[src/rtl/bus_arbiter_rr_pkg.sv]
// rtl/bus_arbiter_rr_pkg.sv - shared control-field positions and FSM encodings for bus_arbiter_rr
package bus_arbiter_rr_pkg;

    localparam int CTRL_WAIT      = 0;
    localparam int CTRL_WE        = 1;
    localparam int CTRL_BURST_LSB = 2;
    localparam int CTRL_BURST_MSB = 4;
    localparam int BURST_W        = CTRL_BURST_MSB - CTRL_BURST_LSB + 1;

    typedef enum logic [2:0] {
        ST_IDLE    = 3'd0,
        ST_GRANT   = 3'd1,
        ST_ADDR    = 3'd2,
        ST_SLAVE   = 3'd3,
        ST_DATA    = 3'd4,
        ST_RELEASE = 3'd5
    } state_e;

endpackage

[src/rtl/bus_arbiter_rr_picker.sv]
// rtl/bus_arbiter_rr_picker.sv - combinational round-robin winner search starting after last_i
module rr_picker #(
    parameter int N  = 8,
    parameter int IW = $clog2(N)
) (
    input  logic [N-1:0]  req_i,
    input  logic [IW-1:0] last_i,
    output logic [N-1:0]  onehot_o,
    output logic [IW-1:0] idx_o
);

    logic          found_hi;
    logic [IW-1:0] hi_idx;
    logic [IW-1:0] lo_idx;

    // Descending scan leaves the lowest matching index; ports above last_i take precedence.
    always_comb begin
        found_hi = 1'b0;
        hi_idx   = '0;
        lo_idx   = '0;
        for (int i = N - 1; i >= 0; i--) begin
            if (req_i[i]) begin
                lo_idx = IW'(i);
                if (i > int'(last_i)) begin
                    hi_idx   = IW'(i);
                    found_hi = 1'b1;
                end
            end
        end
        idx_o    = found_hi ? hi_idx : lo_idx;
        onehot_o = '0;
        for (int i = 0; i < N; i++) begin
            onehot_o[i] = req_i[i] && (idx_o == IW'(i));
        end
    end

endmodule

[src/rtl/bus_arbiter_rr.sv]
// rtl/bus_arbiter_rr.sv - round-robin bus arbiter with slave decode, burst sequencing and abort handling
module bus_arbiter_rr
    import bus_arbiter_rr_pkg::*;
#(
    parameter int NUM_DEVICES = 8,
    parameter int BUS_WIDTH   = 32,
    parameter int CTRL_WIDTH  = 8,
    parameter int SEL_BITS    = 3,
    parameter int TIMEOUT     = 16
) (
    input  logic                              clk,
    input  logic                              reset,
    input  logic [NUM_DEVICES-1:0]            req,
    output logic [NUM_DEVICES-1:0]            ack,
    input  logic [NUM_DEVICES*CTRL_WIDTH-1:0] ctrl_in,
    output logic [CTRL_WIDTH-1:0]             ctrl_out,
    input  logic [NUM_DEVICES*BUS_WIDTH-1:0]  bus_in,
    output logic [BUS_WIDTH-1:0]              bus_out,
    output logic                              busy,
    output logic [SEL_BITS-1:0]               grant_id,
    output logic                              bus_error
);

    localparam int WCW = $clog2(TIMEOUT + 1);

    state_e               state_q, state_d;
    logic [SEL_BITS-1:0]  master_q, master_d;
    logic [SEL_BITS-1:0]  slave_q, slave_d;
    logic [SEL_BITS-1:0]  last_q, last_d;
    logic [BUS_WIDTH-1:0] phys_q, phys_d;
    logic                 we_q, we_d;
    logic [BURST_W-1:0]   burst_q, burst_d;
    logic [BURST_W-1:0]   beat_q, beat_d;
    logic [WCW-1:0]       wait_q, wait_d;

    logic [NUM_DEVICES-1:0] pick_onehot;
    logic [SEL_BITS-1:0]    pick_idx;
    logic [NUM_DEVICES-1:0] m_onehot, s_onehot;
    logic [BUS_WIDTH-1:0]   m_bus, s_bus, src_bus;
    logic [CTRL_WIDTH-1:0]  m_ctrl, s_ctrl;
    logic                   src_wait;
    logic [SEL_BITS-1:0]    addr_sel;
    logic [BUS_WIDTH-1:0]   addr_phys;
    logic                   addr_bad;
    logic                   unused_ctrl_bits;

    rr_picker #(
        .N  (NUM_DEVICES),
        .IW (SEL_BITS)
    ) u_picker (
        .req_i    (req),
        .last_i   (last_q),
        .onehot_o (pick_onehot),
        .idx_o    (pick_idx)
    );

    always_comb begin
        m_bus  = '0;
        s_bus  = '0;
        m_ctrl = '0;
        s_ctrl = '0;
        for (int i = 0; i < NUM_DEVICES; i++) begin
            if (master_q == SEL_BITS'(i)) begin
                m_bus  = bus_in[i*BUS_WIDTH +: BUS_WIDTH];
                m_ctrl = ctrl_in[i*CTRL_WIDTH +: CTRL_WIDTH];
            end
            if (slave_q == SEL_BITS'(i)) begin
                s_bus  = bus_in[i*BUS_WIDTH +: BUS_WIDTH];
                s_ctrl = ctrl_in[i*CTRL_WIDTH +: CTRL_WIDTH];
            end
        end
    end

    assign m_onehot  = {{(NUM_DEVICES-1){1'b0}}, 1'b1} << master_q;
    assign s_onehot  = {{(NUM_DEVICES-1){1'b0}}, 1'b1} << slave_q;
    assign src_bus   = we_q ? m_bus : s_bus;
    assign src_wait  = we_q ? m_ctrl[CTRL_WAIT] : s_ctrl[CTRL_WAIT];
    assign addr_sel  = m_bus[BUS_WIDTH-1 -: SEL_BITS];
    assign addr_phys = {{SEL_BITS{1'b0}}, m_bus[BUS_WIDTH-SEL_BITS-1:0]};
    assign addr_bad  = (int'(addr_sel) >= NUM_DEVICES) || (addr_sel == master_q);
    assign unused_ctrl_bits = ^{m_ctrl, s_ctrl};

    assign busy     = (state_q != ST_IDLE);
    assign grant_id = master_q;

    function automatic logic [CTRL_WIDTH-1:0] pack_ctrl(input logic [BURST_W-1:0] b,
                                                        input logic w, input logic wt);
        logic [CTRL_WIDTH-1:0] c;
        c                                = '0;
        c[CTRL_BURST_MSB:CTRL_BURST_LSB] = b;
        c[CTRL_WE]                       = w;
        c[CTRL_WAIT]                     = wt;
        return c;
    endfunction

    always_comb begin
        state_d   = state_q;
        master_d  = master_q;
        slave_d   = slave_q;
        last_d    = last_q;
        phys_d    = phys_q;
        we_d      = we_q;
        burst_d   = burst_q;
        beat_d    = beat_q;
        wait_d    = wait_q;
        ack       = '0;
        bus_out   = '0;
        ctrl_out  = '0;
        bus_error = 1'b0;
        case (state_q)
            ST_IDLE: begin
                if (|pick_onehot) begin
                    master_d = pick_idx;
                    state_d  = ST_GRANT;
                end
            end
            ST_GRANT: begin
                ack     = m_onehot;
                state_d = ST_ADDR;
            end
            ST_ADDR: begin
                ack      = m_onehot;
                slave_d  = addr_sel;
                phys_d   = addr_phys;
                we_d     = m_ctrl[CTRL_WE];
                burst_d  = m_ctrl[CTRL_BURST_MSB:CTRL_BURST_LSB];
                bus_out  = addr_phys;
                ctrl_out = pack_ctrl(m_ctrl[CTRL_BURST_MSB:CTRL_BURST_LSB],
                                     m_ctrl[CTRL_WE], m_ctrl[CTRL_WAIT]);
                if (addr_bad) begin
                    bus_error = 1'b1;
                    state_d   = ST_RELEASE;
                end else begin
                    state_d = ST_SLAVE;
                end
            end
            ST_SLAVE: begin
                ack      = s_onehot;
                bus_out  = phys_q;
                ctrl_out = pack_ctrl(burst_q, we_q, 1'b1);
                beat_d   = burst_q;
                wait_d   = '0;
                state_d  = ST_DATA;
            end
            ST_DATA: begin
                ack      = m_onehot | s_onehot;
                bus_out  = src_bus;
                ctrl_out = pack_ctrl(burst_q, we_q, src_wait);
                // A dropped master request outranks both beat completion and timeout.
                if (!(|(req & m_onehot))) begin
                    state_d = ST_RELEASE;
                end else if (!src_wait) begin
                    if (beat_q == '0) begin
                        state_d = ST_RELEASE;
                    end else begin
                        beat_d = beat_q - 1'b1;
                        wait_d = '0;
                    end
                end else if (wait_q == WCW'(TIMEOUT - 1)) begin
                    bus_error = 1'b1;
                    state_d   = ST_RELEASE;
                end else begin
                    wait_d = wait_q + 1'b1;
                end
            end
            ST_RELEASE: begin
                last_d  = master_q;
                state_d = ST_IDLE;
            end
            default: state_d = ST_IDLE;
        endcase
    end

    always_ff @(posedge clk) begin
        if (reset) begin
            state_q  <= ST_IDLE;
            master_q <= '0;
            slave_q  <= '0;
            last_q   <= SEL_BITS'(NUM_DEVICES - 1);
            phys_q   <= '0;
            we_q     <= 1'b0;
            burst_q  <= '0;
            beat_q   <= '0;
            wait_q   <= '0;
        end else begin
            state_q  <= state_d;
            master_q <= master_d;
            slave_q  <= slave_d;
            last_q   <= last_d;
            phys_q   <= phys_d;
            we_q     <= we_d;
            burst_q  <= burst_d;
            beat_q   <= beat_d;
            wait_q   <= wait_d;
        end
    end

endmodule

[config.mk]
export PLATFORM = asap7
export DESIGN_NAME = bus_arbiter_rr
export DESIGN_NICKNAME = d
export VERILOG_FILES = /design/src/rtl/bus_arbiter_rr_pkg.sv /design/src/rtl/bus_arbiter_rr_picker.sv /design/src/rtl/bus_arbiter_rr.sv
export SDC_FILE = /design/constraint.sdc
export NUM_CORES = 1
export LEC_CHECK = 0
export ABC_AREA = 1
export BUFFER_PORTS_ARGS = -buffer_cell BUFx2_ASAP7_75t_R
export CORE_MARGIN = 3
export CORE_UTILIZATION = 53
export CORNER = WC
export CTS_BUF_LIST = BUFx8_ASAP7_75t_R
export DETAILED_ROUTE_END_ITERATION = 10
export PLACE_DENSITY = 0.85
export SKIP_LAST_GASP = 1
export SLEW_MARGIN = 0
export SYNTH_ARGS = -nofsm -noshare
export SYNTH_HDL_FRONTEND = slang
export SYNTH_SLANG_ARGS = --single-unit
[constraint.sdc]
# times in ps, capacitances in fF
create_clock -name clk -period 700 [get_ports clk]
set_clock_uncertainty 5 [all_clocks]
set_input_delay 70 -clock clk [delete_from_list [all_inputs] [get_ports clk]]
set_output_delay 70 -clock clk [all_outputs]
set_load 2 [all_outputs]
==> results.sh, run 1 <==
export IMPL_status="complete, no violations"
export IMPL_max_slew_worst_pin_slew_ps=245
export IMPL_fp_dieH_um=21.4
export IMPL_syn2layout_area_growth_pct=21.9
export IMPL_setup_viol=0
export IMPL_power_switching_mw=0.237
export IMPL_ys_seq_area_share_pct=12.3
export IMPL_cts_buffer_depth=2
export IMPL_drv_cap=0
export IMPL_totalWireLength_um=5450
export IMPL_cts_tree="done"
export IMPL_ys_warn_count=1
export IMPL_syn_area_per_cell_sq_um=0.113
export IMPL_viasPerCell=8.97
export IMPL_yosys_area_share_adder_pct=0
export IMPL_rsz0062_at_grt="true"
export IMPL_relSlewSlack_pct=23.5
export IMPL_grt_pass1_vias=12176
export IMPL_fin_nets=1763
export IMPL_start_util_pct=54.3
export IMPL_grt_max_degree=57
export IMPL_final_core_util_pct=66.2
export IMPL_io_pins=383
export IMPL_netlist_instances=1118
export IMPL_grt_usage_pct=13.3
export IMPL_dr_wl_m3_um=2190
export IMPL_synthTopCellsByArea="DFFHQNx1, NAND2x1, OAI21x1"
export IMPL_grt_pass1_wl_um=7520
export IMPL_synth_compound_area_share_pct=44.2
export IMPL_synth_top_area_share_pct=12.3
export IMPL_combPwrFrac_pct=71.3
export IMPL_pre_cts_ws_ps=50.2
export IMPL_path_clk_slew_ps=31
export IMPL_async_flop_share_pct=0
export IMPL_cp_required_ps=625
export IMPL_place_hpwl_um=4220
export IMPL_die_w_um=21.4
export IMPL_switching_share_pct=48.2
export IMPL_drive_gt1_share_pct=36.9
export IMPL_ys_ff_latch=53
export IMPL_cp_start_kind="flop"
export IMPL_ir_worst_vdd_v=0.00133
export IMPL_fin_ws_ps=4.00
export IMPL_crit_path_max_fanout=19
export IMPL_die_area_sq_um=458
export IMPL_synth_cell_types=42
export IMPL_cts_buffers=5
export IMPL_ctsRootBufferMaster="BUFx8"
export IMPL_netlist_top_cells_count="NAND2x1, BUFx2, OAI21x1, AO32x1, INVx1"
export IMPL_period_share_pct=99.4
export IMPL_p_leak_nw=1910
export IMPL_worstSetupPathType="flop to primary output"
export IMPL_drt_m2_wl_um=1500
export IMPL_vias=13864
export IMPL_cp_data_arrival_time_ps=621
export IMPL_wl_per_cell_um=3.52
export IMPL_ant_nets=0
export IMPL_wl_m4_um=1180
export IMPL_finalMaxSlewViolations=0
export IMPL_hp_class="input pin to flop"
export IMPL_routabilityCongestion=0.637
export IMPL_drt_iter0_drc=394
export IMPL_ctsHtreeMaxLevel=2
export IMPL_p_int_mw=0.253
export IMPL_pwr_share_clk_pct=9.3
export IMPL_final_cells=1546
export IMPL_synth_flop_cell="DFFHQNx1"
export IMPL_total_power_mw=0.492
export IMPL_drt_pass1_iter_count=6
export IMPL_clock_latency_ps=73
export IMPL_yosysTopAreaCell="DFFHQNx1"
export IMPL_synth_comb_area_leader="compound AO/OA/AOI/OAI gates"
export IMPL_fmax_mhz=1440
export IMPL_period_needed_ps=696
export IMPL_hold_violations=0
export IMPL_yosysMostFrequentCell="NAND2x1"
export IMPL_dp_cells=1516
export IMPL_syn_area_sq_um=126
export IMPL_nFillCells=1239
export IMPL_globalRouteOverflowTotal=0
export IMPL_clock_sinks=53
export IMPL_p_per_area_nw_per_um2=3210
export IMPL_route_detailed_drc=0
export IMPL_fp_coreArea_sq_um=232
export IMPL_rows=56
export IMPL_synth_xor_area_share_pct=1.27
export IMPL_io_buffer_count=355
export IMPL_pwr_share_seq_pct=19.4
export IMPL_end_kind="primary output"
export IMPL_antenna_cells=0
export IMPL_synth_simple_area_share_pct=31.8
through the flow:
stage	instance area [sq um]	setup TNS, ps	hold WS (ps)
2_1_floorplan	126	0	91.9
3_3_place_gp	150	0	94.7
3_5_place_dp	150	0	96.0
4_1_cts	152	0	73.3
5_1_grt	153	-15.3	75.3
6_report	153	0	74.5
final cells by class:
cell class / count / area (sq um) / share of cell area [%]
multi-input combinational: 862 / 97.5 / 63.5
timing repair buffer: 420 / 31.7 / 20.7
sequential: 53 / 15.5 / 10.1
inverter: 88 / 4.27 / 2.78
tap: 112 / 3.27 / 2.13
clock buffer: 5 / 0.875 / 0.570
clock inverter: 3 / 0.175 / 0.114
tie: 3 / 0.131 / 0.0855
cell families after synthesis:
group | count (synthesis)
buf+inv | 203
simple gates | 413
compound gates | 438
other cells | 1
xor+xnor | 10
flops | 53
flip-flops by register name (all words and copies together) (netlist names):
name / count
phys_q: 29
wait_q: 5
beat_q: 3
burst_q: 3
grant_id: 3
last_q: 3
slave_q: 3
state_q: 3
we_q: 1
power groups by stage:
stage | clock network, mW | logic, mW | registers, mW
after global routing | 0.0476 | 0.362 | 0.0960
after global placement | 0 | 0.333 | 0.0992
after floorplan | 0 | 0.265 | 0.0949
final | 0.0456 | 0.351 | 0.0955
after detailed placement | 0 | 0.336 | 0.0995
after CTS | 0.0452 | 0.342 | 0.0954
worst paths after layout:
kind	from	endpoint	slack [ps]	cells past startpoint
setup reg to reg	grant_id[1]	wait_q[3]	92	11
hold / removal	ctrl_in[36]	burst_q[2]	74	4
hold reg to reg	phys_q[15]	phys_q[15]	96	2
setup / recovery	grant_id[0]	bus_error	4	12
critical path, stage by stage (launching register included):
cell and delay (ps):
DFFHQNx1 102, BUFx6f 45, INVx4 20, NAND3x1 38
INVx3 58, NAND2x1 29, AND4x1 51, NAND2x1 31
XOR2x2 59, NOR2x1 22, NAND3x1 32, NAND2x1 20
BUFx2 36
per-layer routing:
metal | track usage (%) | vias up | part of all wire (%)
M7 | 0 | - | 0
M6 | 0 | 0 | 0
M5 | 8.01 | 0 | 11
M4 | 8.41 | 335 | 22
M3 | 23.2 | 1771 | 40
M2 | 26.3 | 6932 | 27
M1 | - | 4826 | -
cell usage in the layout, fill, tap and decap left out, types with 11 or more instances in the layout:
master / n
AOI22x1: 60
NAND2x1: 143
AND2x2: 29
AOI21x1: 66
AND5x1: 32
BUFx3: 18
OR4x1: 24
AO32x1: 89
OAI21x1: 94
DFFHQNx1: 49
AND3x1: 52
AOI221x1: 30
BUFx2: 389
AO22x1: 28
INVx1: 75
AO21x1: 30
OA21x2: 17
NOR3x1: 11
NOR2x1: 70
AO221x1: 18
repair_timing:
item / in CTS / in global routing
setup buffers: 10 / 11
cloned: 1 / 0
gates resized for setup: 14 / 13
pin swaps: 1 / 3
hold buffers: 0 / 0
endpoints found under the setup margin: 28 / 27
(Power assumes the default switching activity.)
==> run 2, diff against run 1 <==
MAX_ROUTING_LAYER = M5   (was unset)
SETUP_SLACK_MARGIN = 10.0   (was unset)
==> run 2 against run 1 <==
First-iteration DRC count rose by 23%. Utilization rose by 0.39 points. Largest cell class unchanged. Final cell count rose by 0.58%. Via count rose by 0.34%. Fmax rose by 1.9%. Critical path type unchanged. Non-clock buffer count rose by 10.
==> results.sh, run 2 (same netlist as run 1, synthesis figures left out) <==
export IMPL_ant_nets=0
export IMPL_die_w_um=21.4
export IMPL_largest_reg_flops=29
export IMPL_final_cells=1555
export IMPL_p_int_mw=0.257
export IMPL_cp_start_kind="flop"
export IMPL_postLayoutCellArea_sq_um=154
export IMPL_holdBufCountCts=0
export IMPL_fp_coreArea_sq_um=232
export IMPL_largestRegisters="phys_q: 29 flops, wait_q: 5 flops"
export IMPL_crit_path_max_fanout=8
export IMPL_switching_share_pct=47.9
export IMPL_place_area_sq_um=150
export IMPL_fmax_mhz=1460
export IMPL_io_pins=383
export IMPL_clock_latency_ps=74
export IMPL_hp_class="input pin to flop"
export IMPL_drive_gt1_share_pct=37.5
export IMPL_fp_dieH_um=21.4
export IMPL_end_kind="primary output"
export IMPL_pwr_share_clk_pct=9.4
export IMPL_drv_cap=0
export IMPL_status="complete, no violations"
export IMPL_p_per_area_nw_per_um2=3220
export IMPL_totalWireLength_um=5410
export IMPL_dp_cells=1516
export IMPL_io_buffer_count=355
export IMPL_die_area_sq_um=458
export IMPL_cts_buffer_depth=2
export IMPL_period_needed_ps=683
export IMPL_place_hpwl_um=4150
export IMPL_timing_rr_start="state_q[1]"
export IMPL_pre_cts_ws_ps=35.6
export IMPL_grt_pass1_wl_um=7470
export IMPL_rows=56
export IMPL_largest_register="phys_q"
export IMPL_viasPerCell=8.95
export IMPL_relSlewSlack_pct=9.58
export IMPL_tns_ps=0
export IMPL_hold_violations=0
export IMPL_worstSetupPathType="flop to primary output"
export IMPL_crit_path_start="grant_id[1]"
export IMPL_finalMaxSlewViolations=0
export IMPL_max_slew_worst_pin_slew_ps=289
export IMPL_fin_nets=1772
export IMPL_power_switching_mw=0.238
export IMPL_combPwrFrac_pct=71.7
export IMPL_start_util_pct=54.3
export IMPL_ctsRootBufferMaster="BUFx8"
export IMPL_cts_tree="done"
export IMPL_globalRouteOverflowTotal=0
export IMPL_grt_max_degree=57
export IMPL_setup_viol=0
export IMPL_route_detailed_drc=0
export IMPL_final_core_util_pct=66.6
export IMPL_ir_worst_vdd_v=0.00134
export IMPL_clock_sinks=53
export IMPL_ctsHtreeMaxLevel=2
export IMPL_grt_pass1_vias=11955
export IMPL_path_clk_slew_ps=30
export IMPL_routabilityCongestion=0.714
export IMPL_p_leak_nw=1930
export IMPL_fin_ws_ps=17.2
export IMPL_final_common_cell="BUFx2"
export IMPL_period_share_pct=97.5
export IMPL_cts_buffers=5
export IMPL_rsz0062_at_grt="true"
export IMPL_wl_per_cell_um=3.48
export IMPL_antenna_cells=0
export IMPL_cp_required_ps=625
export IMPL_pwr_share_seq_pct=19.0
export IMPL_cp_data_arrival_time_ps=608
export IMPL_vias=13911
export IMPL_drt_iter0_drc=484
export IMPL_drt_pass1_iter_count=4
export IMPL_min_delay_start="ctrl_in[36]"
export IMPL_syn2layout_area_growth_pct=22.6
export IMPL_layout_common_cells="BUFx2, NAND2x1, OAI21x1, AO32x1, INVx1"
export IMPL_grt_usage_pct=17.1
==> run 2: worst max-delay path, cell delays in order, from the launching register on <==
cell and delay, ps:
DFFHQNx2 107, BUFx4f 44, NAND2x2 31, NOR2x1 29, BUFx3 45, NAND2x1 21, AND4x1 50, NAND2x1 29
XOR2x2 58, NOR2x1 21, NAND3x1 39, NAND2x1 20, BUFx2 37
==> run 2: per-stage QoR <==
step           power [mW]  hold WS, ps
3_5_place_dp        0.436         95.4
5_1_grt             0.511         75.6
3_3_place_gp        0.434         94.9
4_1_cts             0.483         71.3
6_report            0.497         72.2
2_1_floorplan       0.360         91.9
==> run 2: area by class of cell <==
| type | instances | area, sq um |
|---|---|---|
| inverter | 88 | 4.26 |
| multi-input combinational | 861 | 97.4 |
| tie | 3 | 0.131 |
| sequential | 53 | 15.6 |
| clock inverter | 3 | 0.204 |
| fill | 1213 | 77.5 |
| tap | 112 | 3.27 |
| clock buffer | 5 | 0.875 |
| timing repair buffer | 430 | 32.7 |
==> run 2: power by group through the flow <==
stage / combinational (mW) / clock (mW) / sequential [mW]
2_1_floorplan: 0.265 / 0 / 0.0949
3_3_place_gp: 0.333 / 0 / 0.100
3_5_place_dp: 0.336 / 0 / 0.100
4_1_cts: 0.341 / 0.0464 / 0.0964
5_1_grt: 0.368 / 0.0485 / 0.0948
6_report: 0.356 / 0.0465 / 0.0944
==> run 2: routing by layer <==
| metal | wire length (um) | vias to the layer above | track usage [%] |
|---|---|---|---|
| M1 | - | 4842 | - |
| M2 | 1570 | 6993 | 27.5 |
| M3 | 2260 | 1754 | 23.6 |
| M4 | 1080 | 322 | 7.04 |
| M5 | 496 | 0 | 6.43 |
| M6 | 0 | 0 | - |
| M7 | 0 | - | - |
==> run 2: repair_timing <==
item / 4_1_cts / 5_1_grt
setup buffers: 10 / 21
setup endpoints to repair: 34 / 28
pin swaps: 1 / 4
gates resized for setup: 6 / 19
==> run 2: worst paths after layout <==
path / end / slack [ps] / cells after the start
setup reg to reg: wait_q[1] / 104 / 7
hold reg to reg: phys_q[26] / 96 / 2
hold / removal: burst_q[2] / 72 / 4
setup / recovery: bus_error / 17 / 12
==> run 3, diff against run 2 <==
ABC_AREA = unset   (was 1)
CORE_UTILIZATION = 51   (was 53)
PLACE_DENSITY = 0.84   (was 0.85)
RECOVER_POWER = 50   (was unset)
==> run 3 against run 2 <==
Combinational power shrank 14%. Clock power grew 14%. Global-route usage grew 1.5 points. Setup slack lost 8.6 ps. Die area shrank 4.8%. Hold slack lost 9.4 ps. Register-to-register slack gained 28 ps. Critical path depth shrank 2. Largest cell class unchanged. Synthesized cell count shrank 8.8%.
==> results.sh, run 3 <==
export IMPL_antenna_cells=0
export IMPL_ys_ff_latch=53
export IMPL_cts_buffer_depth=2
export IMPL_timing_rr_start="grant_id[2]"
export IMPL_async_flop_share_pct=0
export IMPL_drive_gt1_share_pct=50.6
export IMPL_syn2layout_area_growth_pct=23.3
export IMPL_rsz0062_at_grt="true"
export IMPL_final_core_util_pct=64.4
export IMPL_worstSetupPathType="flop to primary output"
export IMPL_period_share_pct=98.8
export IMPL_p_leak_nw=1850
export IMPL_wl_m4_um=1470
export IMPL_pre_cts_ws_ps=51.1
export IMPL_hold_violations=0
export IMPL_fp_coreArea_sq_um=217
export IMPL_vias=13987
export IMPL_dp_cells=1392
export IMPL_netlist_top_cells_count="AO32x1, BUFx2, AO21x1, AND2x2, AO221x1"
export IMPL_yosysMostFrequentCell="AO32x1"
export IMPL_ctsHtreeMaxLevel=2
export IMPL_route_detailed_drc=0
export IMPL_final_common_cell="BUFx2"
export IMPL_largest_reg_flops=29
export IMPL_syn_area_per_cell_sq_um=0.111
export IMPL_synth_cell_types=42
export IMPL_synthTopCellsByArea="AO32x1, DFFHQNx1, AO221x1"
export IMPL_worstRegToRegCells=7
export IMPL_crit_slowest_cell="DFFHQNx3"
export IMPL_hp_class="input pin to flop"
export IMPL_io_buffer_count=355
export IMPL_totalWireLength_um=5650
export IMPL_dr_wl_m3_um=2230
export IMPL_globalRouteOverflowTotal=0
export IMPL_path_cells="INVx3 > BUFx4f > AND2x4 > BUFx3 > AO32x1 > OR4x1 > NAND2x1 > OAI21x1 > AO21x1 > BUFx2"
export IMPL_die_w_um=20.9
export IMPL_status="complete, no violations"
export IMPL_cp_data_arrival_time_ps=616
export IMPL_cts_tree="done"
export IMPL_finalMaxSlewViolations=0
export IMPL_cp_required_ps=625
export IMPL_start_util_pct=52.3
export IMPL_final_cells=1414
export IMPL_yosysTopAreaCell="AO32x1"
export IMPL_place_hpwl_um=4320
export IMPL_layout_common_cells="BUFx2, AO32x1, AO21x1, AND2x2, AO221x1"
export IMPL_drv_cap=0
export IMPL_hold_depth=4
export IMPL_cp_num_buf_inv=4
export IMPL_r2r_slack_ps=132
export IMPL_total_power_mw=0.452
export IMPL_grt_usage_pct=18.6
export IMPL_io_pins=383
export IMPL_fin_nets=1635
export IMPL_grt_max_degree=51
export IMPL_largestRegisters="phys_q: 29 flops, wait_q: 5 flops"
export IMPL_tns_ps=0
export IMPL_timing_rr_end="beat_q[0]"
export IMPL_cp_start_kind="flop"
export IMPL_critPathTopFamily="buffers and inverters"
export IMPL_wl_per_cell_um=4.00
export IMPL_ant_nets=0
export IMPL_holdBufCountCts=0
export IMPL_relSlewSlack_pct=12.5
export IMPL_ir_worst_vdd_v=0.00148
export IMPL_fp_dieH_um=20.9
export IMPL_cts_buffers=5
export IMPL_clock_latency_ps=75
export IMPL_drt_pass1_iter_count=4
export IMPL_synth_top_area_share_pct=15.3
export IMPL_multiInputGateArea_sq_um=84.9
export IMPL_largest_register="phys_q"
export IMPL_clock_sinks=53
export IMPL_grt_pass1_wl_um=7640
export IMPL_slowest_delay_ps=116
export IMPL_setup_viol=0
export IMPL_rows=54
export IMPL_drt_iter0_drc=746
export IMPL_viasPerCell=9.89
export IMPL_min_delay_start="req[0]"
export IMPL_p_per_area_nw_per_um2=3240
export IMPL_period_needed_ps=691
export IMPL_min_to="grant_id[0]"
export IMPL_max_slew_worst_pin_slew_ps=280
export IMPL_syn_area_sq_um=113
export IMPL_drt_m2_wl_um=1360
export IMPL_ys_warn_count=1
export IMPL_fin_ws_ps=8.67
export IMPL_die_area_sq_um=437
export IMPL_grt_pass1_vias=11787
export IMPL_synth_flop_cell="DFFHQNx1"
export IMPL_end_kind="primary output"
export IMPL_crit_path_max_fanout=12
export IMPL_nFillCells=1181
export IMPL_ctsRootBufferMaster="BUFx8"
export IMPL_fmax_mhz=1450
export IMPL_routabilityCongestion=0.743
export IMPL_path_clk_slew_ps=30
export IMPL_ys_seq_area_share_pct=13.7
export IMPL_seqCellArea_sq_um=15.5
export IMPL_netlist_instances=1020
[run 3: logic make-up (layout without fill, tap and decap cells)]
group	Yosys count	in the layout	synth area share, %
xor+xnor	4	4	0.567
buf+inv	200	484	11.9
compound gates	492	492	52.0
other cells	1	3	0.0387
simple gates	270	270	21.8
flops	53	53	13.7
[run 3: metrics by stage]
stage / hold WS, ps / area, sq um
after floorplan: 96.9 / 113
after global placement: 102 / 135
after detailed placement: 103 / 135
after CTS: 60.4 / 138
after global routing: 65.4 / 139
final: 62.7 / 139
[run 3: timing repair]
action / in CTS / in global routing
setup buffers: 6 / 7
endpoints found under the setup margin: 35 / 29
gates cloned: 0 / 1
gates resized for setup: 30 / 27
pin swaps: 0 / 7
[run 3: worst reg2reg max path, stage delays in order (launching register included)]
cell and delay, ps:
DFFHQNx3 132, BUFx6f 72, OA211x2 84, OA21x2 43, OR4x1 65, AO32x1 78, OAI21x1 28, OA211x2 42
[run 3: cell type report]
cell class	instances	share of cell area (%)
multi-input cells	766	60.8
repair buffers	419	22.8
flip-flops and latches	53	11.1
well taps	108	2.26
inverters	57	1.90
clock buffers	7	0.878
tie cells	3	0.0941
clock inverters	1	0.0418
[run 3: how the worst max path moves through the flow]
stage                     start     endpoint  slack, ps  depth (start not counted)
floorplan            slave_q[1]  bus_out[24]        141                          9
global placement     slave_q[1]   bus_out[4]         59                          7
detailed placement  grant_id[0]  bus_out[12]         51                          8
CTS                 grant_id[1]  bus_out[18]          9                          8
global route        grant_id[2]  bus_out[11]          4                         10
finish              grant_id[2]  bus_out[11]          9                         10
[run 3: per-layer routing]
metal  part of all wire, %  GRT usage [%]  vias to the layer above
M4                      26           10.1                      386
M2                      24           28.0                     6676
M7                       0              -                        -
M6                       0              -                        0
M5                      10           7.46                        0
M3                      40           25.1                     2251
M1                       -              -                     4674
[run 3: report_power, final]
part           internal (mW)  switching, mW  total, mW  leakage (nW)
Sequential            0.0853        0.00710     0.0926           143
Combinational          0.157          0.149      0.307          1680
Clock                 0.0269         0.0258     0.0528          23.8
Total                  0.269          0.182      0.452          1850
